===== config.mk =====
export PLATFORM = ihp-sg13g2
export DESIGN_NAME = dut_fifo_top_flat
export DESIGN_NICKNAME = d
export VERILOG_FILES = /design/src/rtl/dut_fifo_top_if.sv /design/src/rtl/dut_fifo_top.sv /design/src/flat_wrapper.sv
export SDC_FILE = /design/constraint.sdc
export NUM_CORES = 1
export LEC_CHECK = 0
export BUFFER_PORTS_ARGS = -buffer_cell sg13g2_buf_2
export CAP_MARGIN = 25
export CORE_MARGIN = 35
export CORE_UTILIZATION = 56
export CTS_BUF_LIST = sg13g2_buf_4 sg13g2_buf_8 sg13g2_buf_16
export CTS_CLUSTER_DIAMETER = 80
export CTS_CLUSTER_SIZE = 7
export DETAILED_ROUTE_END_ITERATION = 8
export MAX_ROUTING_LAYER = Metal4
export PLACE_DENSITY = 0.75
export SYNTH_ARGS = -nofsm -noshare
export SYNTH_HDL_FRONTEND = slang
export SYNTH_SLANG_ARGS = --single-unit
export TNS_END_PERCENT = 10

===== constraint.sdc =====
create_clock -name clk -period 1.4 [get_ports clk]
set_input_delay 0.07 -clock clk [delete_from_list [all_inputs] [get_ports clk]]
set_output_delay 0.07 -clock clk [all_outputs]
set_load 0.005 [all_outputs]

===== src/rtl/dut_fifo_top_if.sv =====
`default_nettype none
// ---------------------------------------------------------------------------
// dut_fifo_top_if : write/read handshake and status bundle for dut_fifo_top
// Rev 1.0
// ---------------------------------------------------------------------------
interface dut_fifo_top_if #(
  parameter int DATA_WIDTH = 8,
  parameter int DEPTH      = 16
);
  localparam int CW = $clog2(DEPTH) + 1;

  logic                  wr_en;
  logic [DATA_WIDTH-1:0] wr_data;
  logic                  rd_en;
  logic [DATA_WIDTH-1:0] rd_data;
  logic                  rd_valid;
  logic                  full;
  logic                  empty;
  logic                  almost_full;
  logic                  almost_empty;
  logic [CW-1:0]         count;
  logic                  overflow;
  logic                  underflow;

  modport master (
    output wr_en, wr_data, rd_en,
    input  rd_data, rd_valid, full, empty, almost_full, almost_empty,
           count, overflow, underflow
  );

  modport slave (
    input  wr_en, wr_data, rd_en,
    output rd_data, rd_valid, full, empty, almost_full, almost_empty,
           count, overflow, underflow
  );
endinterface
`default_nettype wire


===== src/rtl/dut_fifo_top.sv =====
`default_nettype none
// ---------------------------------------------------------------------------
// dut_fifo_top : single-clock FIFO with registered read data and sticky errors
// Rev 1.0
// ---------------------------------------------------------------------------
module dut_fifo_top #(
  parameter int DATA_WIDTH = 8,
  parameter int DEPTH      = 16,
  parameter int AF_LEVEL   = DEPTH - 2,
  parameter int AE_LEVEL   = 2
) (
  input  wire logic       clk,
  input  wire logic       reset,
  dut_fifo_top_if.slave   bus
);
  localparam int AW = $clog2(DEPTH);
  localparam int CW = AW + 1;
  localparam logic [CW-1:0] FULL_COUNT = CW'(DEPTH);
  localparam logic [CW-1:0] AF_COUNT   = CW'(AF_LEVEL);
  localparam logic [CW-1:0] AE_COUNT   = CW'(AE_LEVEL);

  logic [DATA_WIDTH-1:0] mem [DEPTH];
  logic [AW-1:0]         wr_ptr;
  logic [AW-1:0]         rd_ptr;
  logic [CW-1:0]         count;
  logic [DATA_WIDTH-1:0] rd_data;
  logic                  rd_valid;
  logic                  overflow;
  logic                  underflow;

  logic full;
  logic empty;
  logic wr_accept;
  logic rd_accept;

  assign full      = (count == FULL_COUNT);
  assign empty     = (count == '0);
  // Acceptance uses the pre-edge flags: a full FIFO still serves a read but
  // refuses the write, and an empty FIFO never forwards a same-cycle write.
  assign wr_accept = bus.wr_en && !full;
  assign rd_accept = bus.rd_en && !empty;

  always_ff @(posedge clk) begin
    if (wr_accept) begin
      mem[wr_ptr] <= bus.wr_data;
    end
  end

  always_ff @(posedge clk or negedge reset) begin
    if (!reset) begin
      wr_ptr    <= '0;
      rd_ptr    <= '0;
      count     <= '0;
      rd_data   <= '0;
      rd_valid  <= 1'b0;
      overflow  <= 1'b0;
      underflow <= 1'b0;
    end else begin
      if (wr_accept) begin
        wr_ptr <= wr_ptr + 1'b1;
      end
      if (rd_accept) begin
        rd_data  <= mem[rd_ptr];
        rd_valid <= 1'b1;
        rd_ptr   <= rd_ptr + 1'b1;
      end else begin
        rd_valid <= 1'b0;
      end
      case ({wr_accept, rd_accept})
        2'b10:   count <= count + 1'b1;
        2'b01:   count <= count - 1'b1;
        default: count <= count;
      endcase
      if (bus.wr_en && full) begin
        overflow <= 1'b1;
      end
      if (bus.rd_en && empty) begin
        underflow <= 1'b1;
      end
    end
  end

  assign bus.rd_data      = rd_data;
  assign bus.rd_valid     = rd_valid;
  assign bus.count        = count;
  assign bus.full         = full;
  assign bus.empty        = empty;
  assign bus.almost_full  = (count >= AF_COUNT);
  assign bus.almost_empty = (count <= AE_COUNT);
  assign bus.overflow     = overflow;
  assign bus.underflow    = underflow;

endmodule
`default_nettype wire


===== src/flat_wrapper.sv =====
// flat-port wrapper written by rule: the top's interface ports become plain ports
module dut_fifo_top_flat 
#(
  parameter int DATA_WIDTH = 8,
  parameter int DEPTH      = 16,
  parameter int AF_LEVEL   = DEPTH - 2,
  parameter int AE_LEVEL   = 2
)
  (clk, reset, bus_wr_en, bus_wr_data, bus_rd_en, bus_rd_data, bus_rd_valid, bus_full, bus_empty, bus_almost_full, bus_almost_empty, bus_count, bus_overflow, bus_underflow);
  dut_fifo_top_if #(.DATA_WIDTH(DATA_WIDTH), .DEPTH(DEPTH)) bus_i ();
  input  wire logic clk;
  input  wire logic reset;
  input wire logic [$bits(bus_i.wr_en)-1:0] bus_wr_en;
  input wire logic [$bits(bus_i.wr_data)-1:0] bus_wr_data;
  input wire logic [$bits(bus_i.rd_en)-1:0] bus_rd_en;
  output wire logic [$bits(bus_i.rd_data)-1:0] bus_rd_data;
  output wire logic [$bits(bus_i.rd_valid)-1:0] bus_rd_valid;
  output wire logic [$bits(bus_i.full)-1:0] bus_full;
  output wire logic [$bits(bus_i.empty)-1:0] bus_empty;
  output wire logic [$bits(bus_i.almost_full)-1:0] bus_almost_full;
  output wire logic [$bits(bus_i.almost_empty)-1:0] bus_almost_empty;
  output wire logic [$bits(bus_i.count)-1:0] bus_count;
  output wire logic [$bits(bus_i.overflow)-1:0] bus_overflow;
  output wire logic [$bits(bus_i.underflow)-1:0] bus_underflow;
  assign bus_i.wr_en = bus_wr_en;
  assign bus_i.wr_data = bus_wr_data;
  assign bus_i.rd_en = bus_rd_en;
  assign bus_rd_data = bus_i.rd_data;
  assign bus_rd_valid = bus_i.rd_valid;
  assign bus_full = bus_i.full;
  assign bus_empty = bus_i.empty;
  assign bus_almost_full = bus_i.almost_full;
  assign bus_almost_empty = bus_i.almost_empty;
  assign bus_count = bus_i.count;
  assign bus_overflow = bus_i.overflow;
  assign bus_underflow = bus_i.underflow;
  dut_fifo_top #(.DATA_WIDTH(DATA_WIDTH), .DEPTH(DEPTH), .AF_LEVEL(AF_LEVEL), .AE_LEVEL(AE_LEVEL)) u_core (.clk(clk), .reset(reset), .bus(bus_i));
endmodule

==> impl_results.md, run 1 <==
- DRT iter0 DRCs: 191
- Max-slew headroom: 76.1%
- CP Launch Type: register
- Grt total ovfl: 0
- DRT Pass-1 Iters: 4
- Boundary Pins: 32
- Die Y: 225 um
- Starting Density: 57.5%
- Crit path from: u_core.bus.count[3]
- WHS: 0.0605 ns
- Crit end category: register
- Register Area: 7450 um^2
- Top FF cell, synth: dfrbpq_1
- TAP cells: 0
- Worst Hold Class: input pin to register
- CTS H-tree depth: 5
- Setup slack, reg-to-reg: 0.05 ns
- Hold Path Cell Cnt: 3
- Failing checks: max-fanout violations
- Initial antenna violation count: 0
- Max-fanout violation count: 1
- Critical path type: register to register
- # diodes: 0
- Max cap viols: 0
- Via Count: 4379
- Vias per cell: 5.95
- Fmax: 743 MHz
- Final WL: 24000 um
- Setup TNS: 0 ns
- Total of fill cells in the finished design: 1009
- Clock-pin slew on the worst setup and hold paths: 0.03 ns
- Mean Syn Cell Area: 27.6 um^2
- Cell accounting for the most synthesized area: dfrbpq_1
- CP max FO: 5
- Fin crit period: 1.35 ns
- Seq/Total Area, Yosys: 55.3%
- Share of layout cells above drive strength 1: 15.9%
- Max clock buf depth: 3
- Syn. warnings: 1
- Number of global-route vias before repair: 4948
- Top cells by area, synth: dfrbpq_1 55%, mux2_1 22%, mux4_1 9.0%, buf_8 3.5%, buf_4 2.0%
- Pwr per Cell Area: 1210 nW/um^2
- Number of synthesized register bits: 152
- Cell Area, Synth: 13500 um^2
- FF-to-FF End: u_core.mem[12][0]
- Critical Path RT: 1.65 ns
- Critical path arrival: 1.59 ns
- Final Hold Fails: 0
- Largest net degree at the start of global routing: 17
- Final antenna-violating net count: 0
- Leak: 582 nW
- R2R depth: 5
- Core area: 23400 um^2
- Root Driver: buf_8
- CTS tree: built
- Die width: 225 um
- I/O Buffers: 31
- GP Congestion: 0.575
- Clock Skew: 0.00872 ns
- Post-synthesis cell type count: 32
- TritonCTS Buffers: 49
- Fin crit share: 96.1%
- Post-placement cell area: 14500 um^2
- Worst skew pair latency: 0.37 ns
- Synth Instances: 488
- Setup violations, final: 0
- Placed cell count: 666
- RSZ-0062 raised after global routing: yes
- WL/cell: 32.7 um
- Die footprint: 50700 um^2
- DRC: 0
- Hold EP: u_core.bus.overflow
- Multi-input logic area: 5030 um^2
- Worst Tran Pin Value: 0.598 ns
- Worst r2r src: u_core.bus.count[3]
- Clock Sinks: 152
- Slew Limit Fails: 0
- Cell area after layout: 16200 um^2
- Area growth, synth to finish: 20.4%
- Hold_sp: bus_wr_en
- Nets: 742
- DP Wirelength: 17300 um
- Status: finished with violations
- Num rows: 40
- Maximum vdd drop: 21.1 mV
- Top-area cell type share of the netlist area: 55.3%
- Finished Layout Cells: 736
- GRT Util Overall: 8.79%
- First-pass GRT wire length: 36700 um
-- area by class of cell --
| type | instances | share of cell area, % |
|---|---|---|
| multi-input cells | 275 | 31.0 |
| clock buffers | 49 | 9.27 |
| inverters | 4 | 0.134 |
| repair buffers | 120 | 7.66 |
| clock inverters | 8 | 0.268 |
| tie cells | 128 | 5.73 |
| flip-flops and latches | 152 | 45.9 |
-- through the flow --
stage                     total power [mW]  worst slack, ns  util [%]
after detailed placement              14.7           0.0103      61.7
final                                 19.6           0.0548      69.2
after global placement                14.5          0.00835      61.7
after global routing                  20.4         -0.00837      69.2
after CTS                             19.7          0.00121      69.0
after floorplan                       13.6            0.262         -
-- worst max-delay path, cell delays in order (launching register included) --
cell	delay [ns]
dfrbpq_2	0.19
nor4_2	0.05
a21oi_2	0.09
nand4_1	0.52
buf_8	0.23
mux2_1	0.14
-- where the power goes --
part | switching (mW) | total (mW) | internal [mW]
Sequential | 0.848 | 9.63 | 8.78
Clock | 1.47 | 4.88 | 3.40
Combinational | 1.83 | 5.10 | 3.28
-- cells in the final DEF, fill, tap and decap left out, types with 2 or more instances in the layout --
cell | Yosys | final
tiehi | 1 | 128
nand3b_1 | 2 | 2
a21oi_2 | 2 | 2
buf_1 | 1 | 52
buf_16 | 1 | 16
buf_8 | 20 | 44
dlygate4sd3_1 | 0 | 10
and4_2 | 3 | 3
dfrbpq_2 | 0 | 2
nor4_2 | 1 | 2
buf_2 | 7 | 44
xor2_1 | 6 | 6
and2_1 | 3 | 3
nand2_1 | 8 | 8
a21o_1 | 3 | 3
buf_4 | 19 | 3
nor2b_1 | 7 | 7
nand3_1 | 13 | 13
o21ai_1 | 7 | 7
nor3_1 | 3 | 3
nor2_1 | 5 | 5
mux2_1 | 162 | 162
dfrbpq_1 | 152 | 150
inv_1 | 4 | 12
nand4_1 | 5 | 5
mux4_1 | 32 | 32
xnor2_1 | 6 | 6
-- worst max path at each step --
stage / endpoint / slack (ns)
after floorplan: u_core.mem[10][0] / 0.26
final: u_core.mem[12][0] / 0.05
after global routing: u_core.mem[12][4] / -0.008
after global placement: u_core.mem[3][2] / 0.008
after CTS: u_core.mem[3][2] / 0.001
after detailed placement: u_core.mem[3][2] / 0.01
-- Yosys cell counts, types with 6 or more instances --
cell type,number
dfrbpq_1,152
xor2_1,6
nand2_1,8
buf_8,20
xnor2_1,6
mux2_1,162
nor2b_1,7
o21ai_1,7
nand3_1,13
buf_2,7
mux4_1,32
dlygate4sd2_1,8
buf_4,19
-- flip-flops by register name (all words and copies together), names as in the netlist --
signal                flops
u_core.bus.rd_data        8
u_core.bus.count          5
u_core.bus.overflow       1
u_core.wr_ptr             4
u_core.bus.rd_valid       1
u_core.bus.underflow      1
u_core.rd_ptr             4
u_core.mem              128
-- kinds of logic (layout without fill, tap and decap cells) --
group,count (synthesis),in the layout,share of synthesized area [%]
buffers and inverters,60,181,7.43
other,1,128,0.0539
AOI/OAI and AO/OA,13,13,1.04
and+or+nand+nor,56,56,4.05
xor gates and xnor gates,12,12,1.29
muxes,194,194,30.9
DFF,152,152,55.3
-- repair_timing --
item                                   4_1_cts  5_1_grt
endpoints found under the hold margin       25        0
hold buffers                                10        0
setup endpoints to repair                    0       26
setup buffers                                0        3
resized for setup                            0        5
-- metal layers --
layer   vias up  GRT usage (%)  routed length, um
Metal1     2293              -                  -
Metal2     2013           15.6              13000
Metal3       73           10.3              10500
Metal4        0         0.0839                533
Metal5        -              -                  0
Note: power is estimated with default switching activity, not from simulation.
==> run 2, diff against run 1 <==
- CAP_MARGIN: 25 -> 20
- clock period: 1.4 -> 1.5 ns (I/O delays scaled with it)
==> impl_results.md, run 2 (synthesis gave the netlist of run 1 again) <==
- Worst Hold Class: input pin to register
- Die Y: 225 um
- Setup violations, final: 0
- Pwr per Cell Area: 1140 nW/um^2
- DP Wirelength: 16600 um
- Slowest stage delay, CP: 0.48 ns
- Critical Path RT: 1.75 ns
- First-pass GRT wire length: 35600 um
- Number of global-route vias before repair: 4809
- Grt total ovfl: 0
- Boundary Pins: 32
- DRT iter0 DRCs: 239
- DRT Pass-1 Iters: 4
- RSZ-0062 raised after global routing: no
- Metal2 Routed Length: 12500 um
- CTS tree: built
- Core area: 23400 um^2
- CP Launch Type: register
- CTS H-tree depth: 5
- Status: finished with violations
- # diodes: 0
- Via Count: 4379
- Final Hold Fails: 0
- Max-fanout violation count: 1
- Num rows: 40
- Final antenna-violating net count: 0
- Slew Limit Fails: 0
- Final WL: 23200 um
- GRT Util Overall: 8.45%
- Area growth, synth to finish: 18.7%
- I/O Buffers: 31
- WL/cell: 32.2 um
- Pre-CTS setup slack: 0.0423 ns
- Fin crit share: 95.0%
- TritonCTS Buffers: 49
- Max-slew headroom: 77.0%
- Final setup margin: 0.0745 ns
- Vias per cell: 6.07
- GP Congestion: 0.587
- Worst Tran Pin Value: 0.576 ns
- Clock Skew: 0.00873 ns
- Initial antenna violation count: 0
- Fin crit period: 1.43 ns
- Max reg flops: 128
- Largest net degree at the start of global routing: 17
- Crit end category: register
- Nets: 728
- DRC: 0
- Die width: 225 um
- Maximum vdd drop: 9.97 mV
- Metal3 WL: 10300 um
- CP max FO: 8
- Critical path arrival: 1.67 ns
- Cell area after layout: 16000 um^2
- Starting Density: 57.5%
- Most frequent cells in the layout: 162 x mux2_1, 152 x dfrbpq_1, 128 x tiehi, 49 x buf_1, 40 x buf_2
- Clock Sinks: 152
- Slowest cell on the critical path: nand3_1
- Worst skew pair latency: 0.37 ns
- Biggest regs: u_core.mem: 128 flops, u_core.bus.rd_data: 8 flops, u_core.bus.count: 5 flops
- Leak: 594 nW
- Clock-pin slew on the worst setup and hold paths: 0.03 ns
- Post-placement cell area: 14300 um^2
- Max clock buf depth: 3
- Register with the most flip-flops: u_core.mem
- Most common cell after layout, fill and taps aside: mux2_1
- Critical path type: register to register
- Root Driver: buf_8
- TAP cells: 0
- Metal4 wire length: 446 um
- Fmax: 701 MHz
- Share of layout cells above drive strength 1: 14.4%
- Die footprint: 50700 um^2
- Failing checks: max-fanout violations
- Max cap viols: 0
- Cells along the critical path: nor4_2, a21oi_2, buf_2, nand3_1, mux2_1
- Setup TNS: 0 ns
==> run 2: worst paths after layout <==
path	from	to	slack, ns	depth (start not counted)
setup reg to reg	u_core.bus.count[1]	u_core.mem[5][7]	0.07	5
hold reg to reg	u_core.bus.underflow	u_core.bus.underflow	0.28	1
hold / removal	bus_wr_data[2]	u_core.mem[11][2]	0.07	3
max in group asynchronous	reset	u_core.bus.rd_valid	0.81	3
setup / recovery	u_core.bus.count[1]	u_core.mem[5][7]	0.07	5
min in group asynchronous	reset	u_core.rd_ptr[0]	0.34	2
==> run 2: final cells by class <==
type	instances	area (um^2)
sequential	152	7450
clock buffer	49	1500
clock inverter	8	43.5
timing repair buffer	106	1030
fill	999	7450
multi-input combinational	275	5020
tie	128	929
inverter	4	21.8
==> run 2: power by group <==
part	switching (mW)	internal (mW)
clock network	1.38	3.17
logic	1.66	3.01
registers	0.770	8.19
==> run 2: through the flow <==
stage / cells / hold slack [ns] / utilization, % / total power, mW
floorplan: 615 / 0.172 / - / 12.7
global placement: 655 / 0.272 / 60.9 / 13.5
CTS: 721 / 0.0581 / 68.1 / 18.3
finish: 722 / 0.0709 / 68.2 / 18.2
global route: 722 / 0.0697 / 68.2 / 18.9
detailed placement: 655 / 0.275 / 60.9 / 13.6
==> run 2: per-layer routing <==
| layer | part of all wire (%) | up-vias | GRT usage (%) |
|---|---|---|---|
| Metal1 | - | 2260 | - |
| Metal2 | 54 | 2054 | 15.0 |
| Metal3 | 44 | 65 | 9.86 |
| Metal4 | 1.9 | 0 | 0.0839 |
| Metal5 | 0 | - | - |
==> run 2: what timing repair did <==
item | in CTS | in global routing
hold endpoints to repair | 32 | 0
resized for setup | 0 | 1
hold buffers | 9 | 0
endpoints found under the setup margin | 0 | 16
setup buffers | 0 | 1
==> run 2: worst max-delay path, delay by kind of cell, from the launching register on <==
| kind | cells | cell delay [ns] |
|---|---|---|
| multiplexers | 1 | 0.24 |
| buffers and inverters | 1 | 0.16 |
| AND/OR/NAND/NOR | 2 | 0.54 |
| AO/OA/AOI/OAI | 1 | 0.15 |
| flip-flops | 1 | 0.21 |
